<file path="config.mk">
export PLATFORM = ihp-sg13g2
export DESIGN_NAME = mux_nx1_pipe
export DESIGN_NICKNAME = d
export VERILOG_FILES = /design/src/rtl/mux_nx1_pipe.sv
export SDC_FILE = /design/constraint.sdc
export NUM_CORES = 1
export LEC_CHECK = 0
export BUFFER_PORTS_ARGS = -buffer_cell sg13g2_buf_4
export CAP_MARGIN = 20
export CORE_AREA = 18 18 81 84
export DETAILED_ROUTE_END_ITERATION = 6
export DIE_AREA = 0 0 99 102
export PLACE_DENSITY = 0.67
export REMOVE_ABC_BUFFERS = 1
export SLEW_MARGIN = 20
export SYNTH_ARGS = -nofsm -noshare
export SYNTH_HDL_FRONTEND = slang
export SYNTH_SLANG_ARGS = --single-unit
export TNS_END_PERCENT = 20
</file>
<file path="constraint.sdc">
create_clock -name clk -period 1.25 [get_ports clk]
set_input_delay 0 -clock clk [delete_from_list [all_inputs] [get_ports clk]]
set_output_delay 0 -clock clk [all_outputs]
set_load 0.02 [all_outputs]
</file>
<file path="src/rtl/mux_nx1_pipe.sv">
// rtl/mux_nx1_pipe.sv - registered N:1 mux with valid/ready handshake; optional skid buffer via MUX_SKID_EN
module mux_nx1_pipe #(
    parameter int                 WIDTH       = 5,
    parameter int                 NUM_IN      = 3,
    parameter int                 SEL_W       = 2,
    parameter logic [WIDTH-1:0]   DEFAULT_VAL = '0,
    parameter int                 ERR_CNT_W   = 8
) (
    input  logic                    clk,
    input  logic                    rst_n,
    input  logic [NUM_IN*WIDTH-1:0] in_bus,
    input  logic [SEL_W-1:0]        sel,
    input  logic                    in_valid,
    output logic                    in_ready,
    output logic [WIDTH-1:0]        out_data,
    output logic                    out_valid,
    input  logic                    out_ready,
    input  logic                    err_clr,
    output logic                    sel_err,
    output logic [ERR_CNT_W-1:0]    err_cnt
);

    logic             accept;
    logic             sel_oor;
    logic [WIDTH-1:0] sel_val;

    // Select the addressed input; anything beyond the last input yields the default value
    always_comb begin
        sel_val = DEFAULT_VAL;
        for (int k = 0; k < NUM_IN; k++) begin
            if (sel == SEL_W'(k)) begin
                sel_val = in_bus[k*WIDTH +: WIDTH];
            end
        end
    end

    // Constant-false when every select code maps to an input, so the error logic folds away
    assign sel_oor = (32'(sel) >= NUM_IN);
    assign accept  = in_valid && in_ready;

`ifdef MUX_SKID_EN
    logic [WIDTH-1:0] skid_data;
    logic             skid_valid;

    // Ready depends only on the skid register, breaking the out_ready-to-in_ready path
    assign in_ready = !skid_valid;

    // Output stage plus one-entry skid; an accept can only happen while skid is empty
    always_ff @(posedge clk or negedge rst_n) begin
        if (!rst_n) begin
            out_data   <= '0;
            out_valid  <= 1'b0;
            skid_data  <= '0;
            skid_valid <= 1'b0;
        end else if (accept) begin
            if (out_valid && !out_ready) begin
                skid_data  <= sel_val;
                skid_valid <= 1'b1;
            end else begin
                out_data  <= sel_val;
                out_valid <= 1'b1;
            end
        end else if (skid_valid && out_ready) begin
            out_data   <= skid_data;
            skid_valid <= 1'b0;
        end else if (out_valid && out_ready) begin
            out_valid <= 1'b0;
        end
    end
`else
    // Ready when the output register is empty or is being consumed this cycle
    assign in_ready = !out_valid || out_ready;

    // Single output register: load on accept, drop valid when drained without a refill
    always_ff @(posedge clk or negedge rst_n) begin
        if (!rst_n) begin
            out_data  <= '0;
            out_valid <= 1'b0;
        end else if (accept) begin
            out_data  <= sel_val;
            out_valid <= 1'b1;
        end else if (out_valid && out_ready) begin
            out_valid <= 1'b0;
        end
    end
`endif

    // Sticky error flag and saturating counter; a new error takes priority over a clear
    always_ff @(posedge clk or negedge rst_n) begin
        if (!rst_n) begin
            sel_err <= 1'b0;
            err_cnt <= '0;
        end else if (accept && sel_oor) begin
            sel_err <= 1'b1;
            if (err_clr) begin
                err_cnt <= ERR_CNT_W'(1);
            end else if (!(&err_cnt)) begin
                err_cnt <= err_cnt + ERR_CNT_W'(1);
            end
        end else if (err_clr) begin
            sel_err <= 1'b0;
            err_cnt <= '0;
        end
    end

endmodule

</file>
<file path="ihp-sg13g2_excerpts/config.mk">
# From ihp-sg13g2/config.mk (excerpt)
# The design's config.mk overrides what is set with ?=.
export DONT_USE_CELLS += \
sg13g2_lgcp_1 \
sg13g2_sighold \
sg13g2_slgcp_1 \
sg13g2_dfrbp_2
export MIN_ROUTING_LAYER    ?= Metal2
export MAX_ROUTING_LAYER    ?= Metal5
</file>
<file path="ihp-sg13g2_excerpts/tech.lef">
# From ihp-sg13g2/lef/sg13g2_tech.lef (excerpt)
LAYER Metal1
  TYPE ROUTING ;
  DIRECTION HORIZONTAL ;
  PITCH 0.42 ;
  WIDTH 0.16 ;
END Metal1
LAYER Metal2
  TYPE ROUTING ;
  DIRECTION VERTICAL ;
  PITCH 0.48 ;
  WIDTH 0.20 ;
END Metal2
LAYER Metal3
  TYPE ROUTING ;
  DIRECTION HORIZONTAL ;
  PITCH 0.42 ;
  WIDTH 0.20 ;
END Metal3
LAYER Metal4
  TYPE ROUTING ;
  DIRECTION VERTICAL ;
  PITCH 0.48 ;
  WIDTH 0.20 ;
END Metal4
LAYER Metal5
  TYPE ROUTING ;
  DIRECTION HORIZONTAL ;
  PITCH 0.42 ;
  WIDTH 0.20 ;
END Metal5
# From ihp-sg13g2/lef/sg13g2_stdcell.lef (excerpt)
SITE CoreSite
  CLASS CORE ;
  SIZE 0.48 BY 3.78 ;
END CoreSite
</file>
<file path="ihp-sg13g2_excerpts/setRC.tcl">
# From ihp-sg13g2/setRC.tcl (excerpt)
# kohm/um and pF/um, for estimates until the routed wires are extracted.
set_layer_rc -layer Metal2 -resistance 2.53519E-03 -capacitance 1.69121E-04
set_layer_rc -layer Metal3 -resistance 1.54329E-03 -capacitance 1.82832E-04
set_layer_rc -layer Metal4 -resistance 6.31424E-04 -capacitance 1.66454E-04
set_layer_rc -layer Metal5 -resistance 6.84051E-04 -capacitance 8.57431E-05
set_wire_rc -signal -resistance 2.07259E-03 -capacitance 1.73072E-04
set_wire_rc -clock -resistance 2.48603E-03 -capacitance 1.44812E-04
</file>
<file path="ihp-sg13g2_excerpts/cells.lib">
/* Parts of the Liberty data used for synthesis and timing (excerpt, values as in the source). It
   holds, for a selection of cell families, the type with the most instances after synthesis of the
   first run. It also covers part of the worst setup path after synthesis of the first run. Some of
   that path's arcs have their delay table, with only the index points near the path's slews and
   loads. Of an arc's conditions, only those that set its delay on the path are kept. Further tables
   are examples, with their first few index points only. Other cells, attributes and tables are
   omitted. */
/* ihp-sg13g2/lib/sg13g2_stdcell_typ_1p20V_25C.lib */
library (sg13g2_stdcell_typ_1p20V_25C) {
  delay_model : table_lookup;
  capacitive_load_unit (1,pf);
  leakage_power_unit : "1pW";
  time_unit : "1ns";
  voltage_unit : "1V";
  nom_temperature : 25;
  nom_voltage : 1.2;
  operating_conditions (sg13g2_stdcell_typ_1p20V_25C) {
    process : 1;
    temperature : 25;
    voltage : 1.2;
  }
  lu_table_template (TIMING_DELAY_7x7ds1) {
    variable_1 : input_net_transition;
    variable_2 : total_output_net_capacitance;
  }
  power_lut_template (passive_POWER_7x1ds1) {
    variable_1 : input_transition_time;
  }
  cell (sg13g2_dfrbpq_1) {
    area : 48.9888;
    cell_leakage_power : 510.516;
    pin (Q) {
      direction : "output";
      function : "IQ";
      timing () {
        related_pin : "CLK";
        timing_sense : non_unate;
        timing_type : rising_edge;
        cell_fall (TIMING_DELAY_7x7ds1) {
          index_1 ("0.0186, 0.0966, 0.174");
          index_2 ("0.0234, 0.039, 0.0648");
          values ( \
            "0.209118, 0.243731, 0.300859", \
            "0.246853, 0.281603, 0.338701", \
            "0.272107, 0.306819, 0.363899" \
          );
        }
      }
    }
    pin (CLK) {
      direction : "input";
      capacitance : 0.00276968;
      internal_power () {
        rise_power (passive_POWER_7x1ds1) {
          index_1 ("0.0186, 0.0966");
          values ( \
            "0.0110468, 0.0106605" \
          );
        }
      }
    }
    pin (D) {
      direction : "input";
      capacitance : 0.00141962;
    }
    pin (RESET_B) {
      direction : "input";
      capacitance : 0.00508666;
    }
    ff (IQ,IQN) {
      clear : "RESET_B'";
      clocked_on : "CLK";
      next_state : "D";
    }
  }
  cell (sg13g2_mux2_1) {
    area : 18.144;
    cell_leakage_power : 246.339;
    pin (X) {
      direction : "output";
      function : "(!S*A0)+(S*A1)";
      timing () {
        related_pin : "S";
        timing_sense : negative_unate;
        timing_type : combinational;
        when : "(A0 * !A1)";
        cell_fall (TIMING_DELAY_7x7ds1) {
          index_1 ("0.0186, 0.0966, 0.174, 0.3294");
          index_2 ("0.001, 0.0234");
          values ( \
            "0.138607, 0.204684", \
            "0.171992, 0.237997", \
            "0.193266, 0.259153", \
            "0.223782, 0.289763" \
          );
        }
      }
    }
    pin (A0) {
      direction : "input";
      capacitance : 0.00278055;
    }
    pin (A1) {
      direction : "input";
      capacitance : 0.00288461;
    }
    pin (S) {
      direction : "input";
      capacitance : 0.00505031;
    }
  }
  cell (sg13g2_nand2_1) {
    area : 7.2576;
    cell_leakage_power : 81.2456;
    pin (Y) {
      direction : "output";
      function : "!(A*B)";
    }
    pin (A) {
      direction : "input";
      capacitance : 0.00288593;
    }
    pin (B) {
      direction : "input";
      capacitance : 0.00297812;
    }
  }
  cell (sg13g2_nand2b_2) {
    area : 14.5152;
    pin (Y) {
      direction : "output";
      function : "!(!A_N*B)";
      timing () {
        related_pin : "B";
        timing_sense : negative_unate;
        timing_type : combinational;
        cell_rise (TIMING_DELAY_7x7ds1) {
          index_1 ("0.0186, 0.0966");
          index_2 ("0.001, 0.0468");
          values ( \
            "0.0202435, 0.0865096", \
            "0.0386663, 0.129232" \
          );
        }
      }
    }
    pin (A_N) {
      direction : "input";
      capacitance : 0.00219968;
    }
    pin (B) {
      direction : "input";
      capacitance : 0.00561566;
    }
  }
  cell (sg13g2_nand4_1) {
    area : 10.8864;
    pin (Y) {
      direction : "output";
      function : "!(A*B*C*D)";
      timing () {
        related_pin : "D";
        timing_sense : negative_unate;
        timing_type : combinational;
        cell_fall (TIMING_DELAY_7x7ds1) {
          index_1 ("0.0186, 0.0966");
          index_2 ("0.001, 0.0234, 0.039");
          values ( \
            "0.0829563, 0.26089, 0.383439", \
            "0.108794, 0.289985, 0.412895" \
          );
        }
      }
    }
    pin (A) {
      direction : "input";
      capacitance : 0.00287103;
    }
    pin (B) {
      direction : "input";
      capacitance : 0.00301034;
    }
    pin (C) {
      direction : "input";
      capacitance : 0.00302907;
    }
    pin (D) {
      direction : "input";
      capacitance : 0.00299934;
    }
  }
  cell (sg13g2_nor3_1) {
    area : 9.072;
    cell_leakage_power : 95.0841;
    pin (Y) {
      direction : "output";
      function : "!(A+B+C)";
      timing () {
        related_pin : "A";
        timing_sense : negative_unate;
        timing_type : combinational;
        cell_rise (TIMING_DELAY_7x7ds1) {
          index_1 ("0.174, 0.3294, 0.6408");
          index_2 ("0.001, 0.0234, 0.039");
          values ( \
            "0.117871, 0.324683, 0.461865", \
            "0.138629, 0.36402, 0.503558", \
            "0.162883, 0.429912, 0.579687" \
          );
        }
      }
    }
    pin (A) {
      direction : "input";
      capacitance : 0.00301098;
    }
    pin (B) {
      direction : "input";
      capacitance : 0.00302226;
    }
    pin (C) {
      direction : "input";
      capacitance : 0.00289876;
    }
  }
}
</file>
Cells and area after synthesis of the first run, for the excerpt's cell types
{"cell_type": "dfrbpq_1", "n": 15, "area_um2": 734.8}
{"cell_type": "nor3_1", "n": 8, "area_um2": 72.6}
{"cell_type": "nand2_1", "n": 7, "area_um2": 50.8}
{"cell_type": "mux2_1", "n": 6, "area_um2": 108.9}
{"cell_type": "nand4_1", "n": 3, "area_um2": 32.7}
{"cell_type": "nand2b_2", "n": 1, "area_um2": 14.5}
{"cell_type": "types not in the excerpt (15)", "n": 43, "area_um2": 402.6}
{"cell_type": "total", "n": 83, "area_um2": 1416.9}

Slew, load and delay along the worst setup path after synthesis of the first run
Ideal clock, no wire load.
{"block": "synth_launch", "path_type": "register to register", "launch_clk_at_ns": 0.0000}
{"cell_type": "dfrbpq_1", "arc": "CLK->Q", "edges": "rise->fall", "in_slew_ns": 0.0000, "fanout": 2, "load_pF": 0.0255, "arc_delay_ns": 0.2048, "t_out_ns": 0.2048}
{"cell_type": "nand2b_2", "arc": "B->Y", "edges": "fall->rise", "in_slew_ns": 0.0850, "fanout": 7, "load_pF": 0.0382, "arc_delay_ns": 0.1065, "t_out_ns": 0.3113}
{"cell_type": "nand4_1", "arc": "D->Y", "edges": "rise->fall", "in_slew_ns": 0.0944, "fanout": 6, "load_pF": 0.0179, "arc_delay_ns": 0.2444, "t_out_ns": 0.5558}
{"cell_type": "nor3_1", "arc": "A->Y", "edges": "fall->rise", "in_slew_ns": 0.2274, "fanout": 2, "load_pF": 0.0081, "arc_delay_ns": 0.1927, "t_out_ns": 0.7484}
{"cell_type": "mux2_1", "arc": "S->X", "edges": "rise->fall", "in_slew_ns": 0.1627, "fanout": 1, "load_pF": 0.0014, "arc_delay_ns": 0.1914, "t_out_ns": 0.9399}
{"block": "synth_capture", "t_arrival_ns": 0.9399, "t_required_ns": 1.1282, "slack_ns": 0.1883}

==> results.md, run 1 <==
- CTS Root Cell: buf_2
- Layout Skew: 6.92 ps
- DP Worst Slack: 240 ps
- Largest cells by area after synthesis: dfrbpq_1 52%, mux2_1 7.7%, nor3_1 5.1%
- Final core utilization: 51.4%
- Count of final max-slew check failures: 0
- DP HPWL: 2780 um
- Clk pin slew, worst setup/hold paths: 50 ps
- Net count, final: 155
- WL Metal3: 1650 um
- Multiplexer share of the synthesized area: 7.68%
- Non-filler instance count after layout: 132
- GP Congestion: 0.480
- Post-synth top flop: dfrbpq_1
- Setup TNS: 0 ps
- Synthesized area: 1420 sq um
- Final setup fails: 0
- Max-fanout violation count: 0
- Cell accounting for the most synthesized area: dfrbpq_1
- RSZ-0062 raised after global routing: no
- Worst hold slack: 35.7 ps
- Max Buffers Root-to-Sink: 2
- Initial antenna violation count: 0
- Syn Inst Count: 83
- IO Port Bufs: 37
- Fraction of layout cells with a size suffix above 1: 32.6%
- Largest net degree at the start of global routing: 9
- Iteration-0 DRC Markers: 54
- Clock sinks: 15
- Clk network pwr share: 18.1%
- Syn Area/Cell: 17.1 sq um
- Area growth syn-to-layout: 45.3%
- Total grt overflow: 0
- Initial Utilization: 35.3%
- CP Class: reg -> reg
- Hold Path Class: in -> async
- Startpoint types: register
- Syn. warnings: 1
- Largest fanout on the critical path: 7
- Max-Cap Viols: 0
- Post-CTS Resized: 0
- Die width: 99 um
- Fill cells: 237
- Die Y: 102 um
- Seq cells post-synth: 15
- Min Tclk post-route: 1030 ps
- Rows: 17
- First-pass GRT wire length: 5190 um
- Final worst slack: 217 ps
- Combinational power share: 14.7%
- Highest clock rate: 968 MHz
- Largest family of logic cells by synthesized area: simple AND/OR/NAND/NOR gates
- Reg power frac: 67.2%
- P_sw: 183 uW
- Diode count: 0
- Req. time, crit path: 1280 ps
- Final hold viol count: 0
- Multi-input gate area: 633 sq um
- Xor/xnor cell area share of the yosys netlist: 0%
- TritonCTS Buffers: 5
- Vias after detailed routing: 762
- Tcrit/Tclk final: 82.6%
- Simple-gate area share of the yosys netlist: 25.7%
- DRT Wirelength: 3330 um
- Antenna viol nets, final: 0
- CTS tree: built
- Metal4 wire length: 17 um
- Sw Ratio: 17.7%
- Htree depth: 2
- Post-synth top cells: 15 x dfrbpq_1, 8 x nor3_1, 7 x nand2_1
- Remaining DRCs: 0
- Slew Limit Headroom: 90.1%
- Overall Global Routing Usage: 4.89%
- Post-synthesis compound-gate area fraction: 11.3%
- Synth unique cells: 21
- Dpl cells: 124
- # Taps: 0
- Reg area: 735 sq um
- Die area: 10100 sq um
- P_int: 847 uW
- Seq/Total Area, Yosys: 51.9%
- Tightest Pin Transition: 248 ps
- Top cell type's share of synthesized area: 51.9%
- Wl on Metal2: 1660 um
- Vias in the first global route: 802
- IO Pins: 38
- Worst setup EP type: register
- Clock latency on the worst-skew pair: 180 ps
- Worst VDD drop: 4.52 mV
- First-pass DRT Iterations: 4
- Core Footprint: 4010 sq um
- Status: completed
- Leakage Power: 0.135 uW
- CP arrival: 1070 ps
- Pwr Density: 500 nW/um^2
- Most frequent cell after synthesis: dfrbpq_1
- Routed WL per cell: 25.3 um
- Drt via density: 5.77
## worst max-delay path, stage by stage (launching register included)
cell and delay (ps):
dfrbpq_1 190, nand2b_2 70, nand4_1 150, buf_1 150, or3_1 160, a221oi_1 160
## routing by layer
metal	share of wire, %	track usage [%]	vias up
Metal4	0.51	0	0
Metal5	0	0	-
Metal2	50	11.5	345
Metal3	50	8.36	6
Metal1	-	-	411
## metrics by stage
| stage | total power (uW) | cell area [sq um] |
|---|---|---|
| floorplan | 751 | 1400 |
| global placement | 849 | 1980 |
| detailed placement | 850 | 1980 |
| CTS | 1040 | 2060 |
| global route | 1070 | 2060 |
| finish | 1030 | 2060 |
## power groups by stage
stage / Clock (uW) / Combinational (uW) / Sequential (uW)
after floorplan: 0 / 36.5 / 715
after global placement: 0 / 150 / 700
after detailed placement: 0 / 149 / 701
after CTS: 197 / 154 / 691
after global routing: 218 / 163 / 693
final: 186 / 151 / 691
## final timing paths
kind / from / endpoint / slack, ps / depth (start not counted)
setup / recovery: out_valid$_DFFE_PN0P_ / err_cnt[6]$_DFFE_PN0P_ / 220 / 5
hold / removal: rst_n / err_cnt[7]$_DFFE_PN0P_ / 40 / 1
setup reg to reg: out_valid$_DFFE_PN0P_ / err_cnt[6]$_DFFE_PN0P_ / 220 / 5
hold reg to reg: out_data[4]$_DFFE_PN0P_ / out_data[4]$_DFFE_PN0P_ / 290 / 2
max in group asynchronous: rst_n / out_data[1]$_DFFE_PN0P_ / 920 / 2
min in group clk: in_bus[7] / out_data[2]$_DFFE_PN0P_ / 40 / 3
## sequential cells by signal (all words and copies together) (netlist names)
| register | count |
|---|---|
| out_valid | 1 |
| sel_err | 1 |
| err_cnt | 8 |
| out_data | 5 |
## logic make-up (layout without fill, tap and decap cells)
logic type,count (synthesis),count (layout)
mux,6,6
flops,15,15
simple gates,39,39
compound gates,16,16
buf+inv,7,56
## repair_timing
item	CTS	global route
hold buffers	2	0
endpoints found under the hold margin	5	0
endpoints found under the setup margin	0	0
setup buffers	0	0
## placed cells by master (no fill, tap or decap)
master         count
or3_1              1
nand3_1            1
buf_2              5
a22oi_1            5
and2_1             2
mux2_1             6
nor2b_1            3
nor4_1             2
o21ai_1            6
a221oi_1           1
inv_1              6
nand2b_2           1
buf_4             37
dlygate4sd3_1      2
nor3_1             8
nand2_1            7
nand4_1            3
and4_1             3
nor2_1             6
nand2b_1           2
buf_1              6
dfrbpq_1          15
a21oi_1            4
## area by class of cell
type | instances | share of cell area [%]
Timing Repair Buffer | 45 | 29.8
Inverter | 5 | 1.32
Clock inverter | 1 | 0.264
Sequential cell | 15 | 35.7
Clock buffer | 5 | 2.20
Multi-Input combinational cell | 61 | 30.7
Power figures use the tool's default switching activity.
==> run 2, diff against run 1 <==
==> constraint.sdc (replaced) <==
create_clock -name clk -period 1 [get_ports clk]
set_input_delay 0 -clock clk [delete_from_list [all_inputs] [get_ports clk]]
set_output_delay 0 -clock clk [all_outputs]
set_load 0.02 [all_outputs]
==> results.md, run 2 (synthesis results as in run 1) <==
- Status: completed
- Worst hold slack: 32.9 ps
- Layout Skew: 4.97 ps
- Clock latency on the worst-skew pair: 190 ps
- First-pass DRT Iterations: 4
- Rows: 17
- Metal4 wire length: 56 um
- Area growth syn-to-layout: 47.0%
- CTS tree: built
- Die area: 10100 sq um
- CTS Root Cell: buf_2
- CP arrival: 1070 ps
- Slowest CP cell: dlygate4sd3_1
- IO Pins: 38
- Clk pin slew, worst setup/hold paths: 50 ps
- Die width: 99 um
- Iteration-0 DRC Markers: 60
- Top reg by flops: err_cnt
- Die Y: 102 um
- Reg2Reg Depth: 4
- Max-fanout violation count: 0
- Max FFs per register: 8
- TritonCTS Buffers: 5
- IO Port Bufs: 37
- Slew Limit Headroom: 90.9%
- Hold Path Class: in -> async
- Routed WL per cell: 26.7 um
- Remaining DRCs: 0
- Largest fanout on the critical path: 6
- Highest clock rate: 1010 MHz
- Max-Cap Viols: 0
- DP HPWL: 2900 um
- Antenna viol nets, final: 0
- Min Tclk post-route: 989 ps
- Req. time, crit path: 1080 ps
- First-pass GRT wire length: 5530 um
- Tightest Pin Transition: 229 ps
- Most common cell after layout, fill and taps aside: buf_4
- Vias after detailed routing: 790
- # Taps: 0
- Initial antenna violation count: 0
- Largest net degree at the start of global routing: 9
- Worst setup EP type: register
- GP Congestion: 0.480
- Tcrit/Tclk final: 98.9%
- Pwr Density: 626 nW/um^2
- Drt via density: 5.90
- Clock sinks: 15
- Max Buffers Root-to-Sink: 2
- Cell Chain, Critical Path: dlygate4sd3_1 -> buf_4 -> nand4_1 -> nor3_1 -> mux2_1
- Worst path max stage delay: 350 ps
- Total power: 1300 uW
- Diode count: 0
- Htree depth: 2
- Net count, final: 157
- Worst VDD drop: 4.98 mV
- RSZ-0062 raised after global routing: yes
- Vias in the first global route: 815
- Fraction of layout cells with a size suffix above 1: 33.6%
- Final hold viol count: 0
- Biggest regs: err_cnt: 8 flops, out_data: 5 flops
- DRT Wirelength: 3580 um
- Count of final max-slew check failures: 0
- Startpoint types: input port
- Wl on Metal2: 1870 um
- Final core utilization: 51.9%
- Overall Global Routing Usage: 5.16%
- Core Footprint: 4010 sq um
- Setup TNS: 0 ps
- Total grt overflow: 0
- WL Metal3: 1650 um
- Initial Utilization: 35.3%
- Leakage Power: 0.136 uW
- Final setup fails: 0
- CP Class: in -> reg
- Most frequent cells in the layout: 38 x buf_4, 15 x dfrbpq_1, 8 x nor3_1, 7 x nand2_1
[run 2: changes by cell type in the layout (fill, tap and decap cells not counted)]
| cell | previous run | this run |
|---|---|---|
| buf_4 | 37 | 38 |
| buf_2 | 5 | 6 |
[run 2: worst paths after layout]
check	from	endpoint	slack, ps
worst max-delay path	in_valid	err_cnt[4]$_DFFE_PN0P_	10
worst min-delay path	rst_n	err_cnt[0]$_DFFE_PN0P_	30
worst max register to register	err_cnt[0]$_DFFE_PN0P_	err_cnt[4]$_DFFE_PN0P_	20
worst min register to register	out_data[1]$_DFFE_PN0P_	out_data[1]$_DFFE_PN0P_	300
max in group asynchronous	rst_n	out_data[3]$_DFFE_PN0P_	670
min in group clk	in_bus[6]	out_data[1]$_DFFE_PN0P_	30
[run 2: what timing repair did]
action	CTS	global route
gates resized for setup	0	1
setup endpoints to repair	0	6
hold buffers	2	0
setup buffers	0	1
endpoints found under the hold margin	5	0
[run 2: critical path, delay by kind of cell]
family                 cells  cell delay (ps)
muxes                      1              200
buffers and inverters      2              450
and+or+nand+nor            2              410
[run 2: layer usage]
layer / vias to the layer above / global-route usage [%] / part of all wire [%]
Metal1: 416 / - / -
Metal2: 358 / 12.4 / 52
Metal3: 16 / 8.58 / 46
Metal4: 0 / 0 / 1.6
Metal5: - / 0 / 0
[run 2: per-stage QoR]
step	worst slack [ps]	cell area (sq um)	instances
after global placement	104	1990	125
after detailed placement	26.3	1990	125
after global routing	-18.2	2080	134
after floorplan	-61.6	1400	81
after CTS	4.67	2070	133
final	10.7	2080	134
[run 2: cell type report]
| cell class | count | area [sq um] |
|---|---|---|
| inverters | 5 | 27.2 |
| flip-flops and latches | 15 | 735 |
| fillers | 227 | 1930 |
| clock buffers | 5 | 45.4 |
| multi-input cells | 61 | 633 |
| clock inverters | 1 | 5.44 |
| repair buffers | 47 | 637 |
[run 2: power by group]
part           total [uW]  switching, uW  internal, uW
registers             864           14.6           850
clock network         244            142           102
logic                 196           87.2           109
total                1300            243          1060
==> run 3, diff against run 2 <==
--- a/config.mk
+++ b/config.mk
@@ -10,7 +10,7 @@
 export CORE_AREA = 18 18 81 84
 export DETAILED_ROUTE_END_ITERATION = 6
 export DIE_AREA = 0 0 99 102
-export PLACE_DENSITY = 0.67
+export PLACE_DENSITY = 0.7
 export REMOVE_ABC_BUFFERS = 1
 export SLEW_MARGIN = 20
 export SYNTH_ARGS = -nofsm -noshare
==> constraint.sdc (replaced) <==
create_clock -name clk -period 0.9 [get_ports clk]
set_input_delay 0 -clock clk [delete_from_list [all_inputs] [get_ports clk]]
set_output_delay 0 -clock clk [all_outputs]
set_load 0.02 [all_outputs]
==> results.md, run 3 (synthesis results as in run 1) <==
- Most frequent cells in the layout: 37 x buf_4, 16 x buf_1, 11 x dfrbpq_1, 9 x buf_2
- Leakage Power: 0.127 uW
- Pwr Density: 644 nW/um^2
- Status: finished, violations left
- Die Y: 102 um
- Final setup fails: 1
- CP Class: reg -> reg
- Reg area: 742 sq um
- Htree depth: 2
- Antenna viol nets, final: 0
- Worst setup EP type: register
- Overall Global Routing Usage: 5.39%
- Multi-input gate area: 682 sq um
- Die area: 10100 sq um
- First-pass GRT wire length: 5790 um
- Highest clock rate: 1100 MHz
- Cell Chain, Critical Path: nand2b_2 -> nand4_1 -> buf_2 -> or3_1 -> a221oi_1
- Initial antenna violation count: 0
- Remaining DRCs: 0
- Req. time, crit path: 940 ps
- Drt via density: 5.79
- CTS Root Cell: buf_2
- Net count, final: 171
- Clock sinks: 15
- DP Worst Slack: -5.63 ps
- First-pass DRT Iterations: 4
- Fill cells: 221
- CTS tree: built
- Hold Path Class: in -> reg
- Slowest CP cell: dfrbpq_2
- DP HPWL: 2990 um
- Rows: 17
- Final worst slack: -7.54 ps
- Largest fanout on the critical path: 4
- Failing checks: negative setup slack
- Total power: 1460 uW
- Wl on Metal2: 1990 um
- Most common cell after layout, fill and taps aside: buf_4
- Max FFs per register: 8
- TritonCTS Buffers: 5
- Max Buffers Root-to-Sink: 2
- Max-Cap Viols: 0
- Biggest regs: err_cnt: 8 flops, out_data: 5 flops
- Total grt overflow: 0
- Metal4 wire length: 104 um
- Diode count: 0
- GP Congestion: 0.489
- WL Metal3: 1670 um
- RSZ-0062 raised after global routing: yes
- CP arrival: 950 ps
- Startpoint types: register
- Slew Limit Headroom: 91.4%
- Top reg by flops: err_cnt
- Vias in the first global route: 896
- Clk pin slew, worst setup/hold paths: 50 ps
- Tcrit/Tclk final: 101%
- Routed WL per cell: 25.4 um
- IO Pins: 38
- Worst VDD drop: 6.03 mV
- Area growth syn-to-layout: 59.8%
- Worst path max stage delay: 190 ps
- Iteration-0 DRC Markers: 38
- Die width: 99 um
- Largest net degree at the start of global routing: 8
- Count of final max-slew check failures: 0
- Final hold viol count: 0
- IO Port Bufs: 37
- Core Footprint: 4010 sq um
- Initial Utilization: 35.3%
- Max-fanout violation count: 0
- Min Tclk post-route: 908 ps
- Tightest Pin Transition: 214 ps
- Fraction of layout cells with a size suffix above 1: 39.9%
- # Taps: 0
- Layout Skew: 3.20 ps
- Clock latency on the worst-skew pair: 180 ps
- DRT Wirelength: 3760 um
- Vias after detailed routing: 857
run 3: cell types whose count changed in the layout (fill, tap and decap cells not counted), sizes merged:
cell / delta
buf: +13
dlygate4sd3: +1
run 3: worst paths after layout:
kind | start | to | slack [ps] | cells past startpoint
setup / recovery | out_valid$_DFFE_PN0P_ | err_cnt[6]$_DFFE_PN0P_ | -8 | 5
hold / removal | in_bus[6] | out_data[1]$_DFFE_PN0P_ | 40 | 3
setup reg to reg | out_valid$_DFFE_PN0P_ | err_cnt[6]$_DFFE_PN0P_ | -8 | 5
hold reg to reg | out_data[1]$_DFFE_PN0P_ | out_data[1]$_DFFE_PN0P_ | 300 | 2
max in group asynchronous | rst_n | err_cnt[3]$_DFFE_PN0P_ | 280 | 3
min in group asynchronous | rst_n | sel_err$_DFFE_PN0P_ | 380 | 2
run 3: area by class of cell:
class | instances | share of cell area (%)
timing repair buffer | 61 | 33.7
inverter | 5 | 1.20
clock buffer | 5 | 2.00
sequential | 15 | 32.8
multi-input combinational | 61 | 30.1
clock inverter | 1 | 0.240
run 3: timing repair:
action	CTS	global route
hold buffers	3	0
gates resized for setup	1	13
setup endpoints to repair	3	7
setup buffers	0	3
hold endpoints to repair	6	0
pin swaps	0	6
run 3: report_power, final:
part           internal, uW  total (uW)  switching [uW]
registers               946         960            13.7
clock network           113         271             158
logic                   127         227            99.3
total                  1190        1460             271
run 3: metrics by stage:
step / utilization, % / TNS (ps) / hold WS [ps] / cells / area (sq um)
6_report: 56.5 / -7.54 / 41.2 / 148 / 2260
4_1_cts: 54.0 / -31.6 / 29.2 / 145 / 2170
5_1_grt: 56.5 / -136 / 32.6 / 148 / 2260
3_3_place_gp: 51.5 / 0 / 162 / 136 / 2060
3_5_place_dp: 51.5 / -5.63 / 171 / 136 / 2060
2_1_floorplan: - / -364 / 55.8 / 81 / 1400
run 3: layer usage:
layer,vias up,track usage (%),share of wire (%)
Metal5,-,0,0
Metal1,446,-,-
Metal4,0,0,2.8
Metal3,15,8.84,44
Metal2,396,13.1,53
run 3: worst max-delay path, delay by kind of cell (launching register included):
kind / cells / cell delay [ps]
DFF: 1 / 190
buffers and inverters: 1 / 120
AOI/OAI and AO/OA: 1 / 160
and+or+nand+nor: 3 / 290
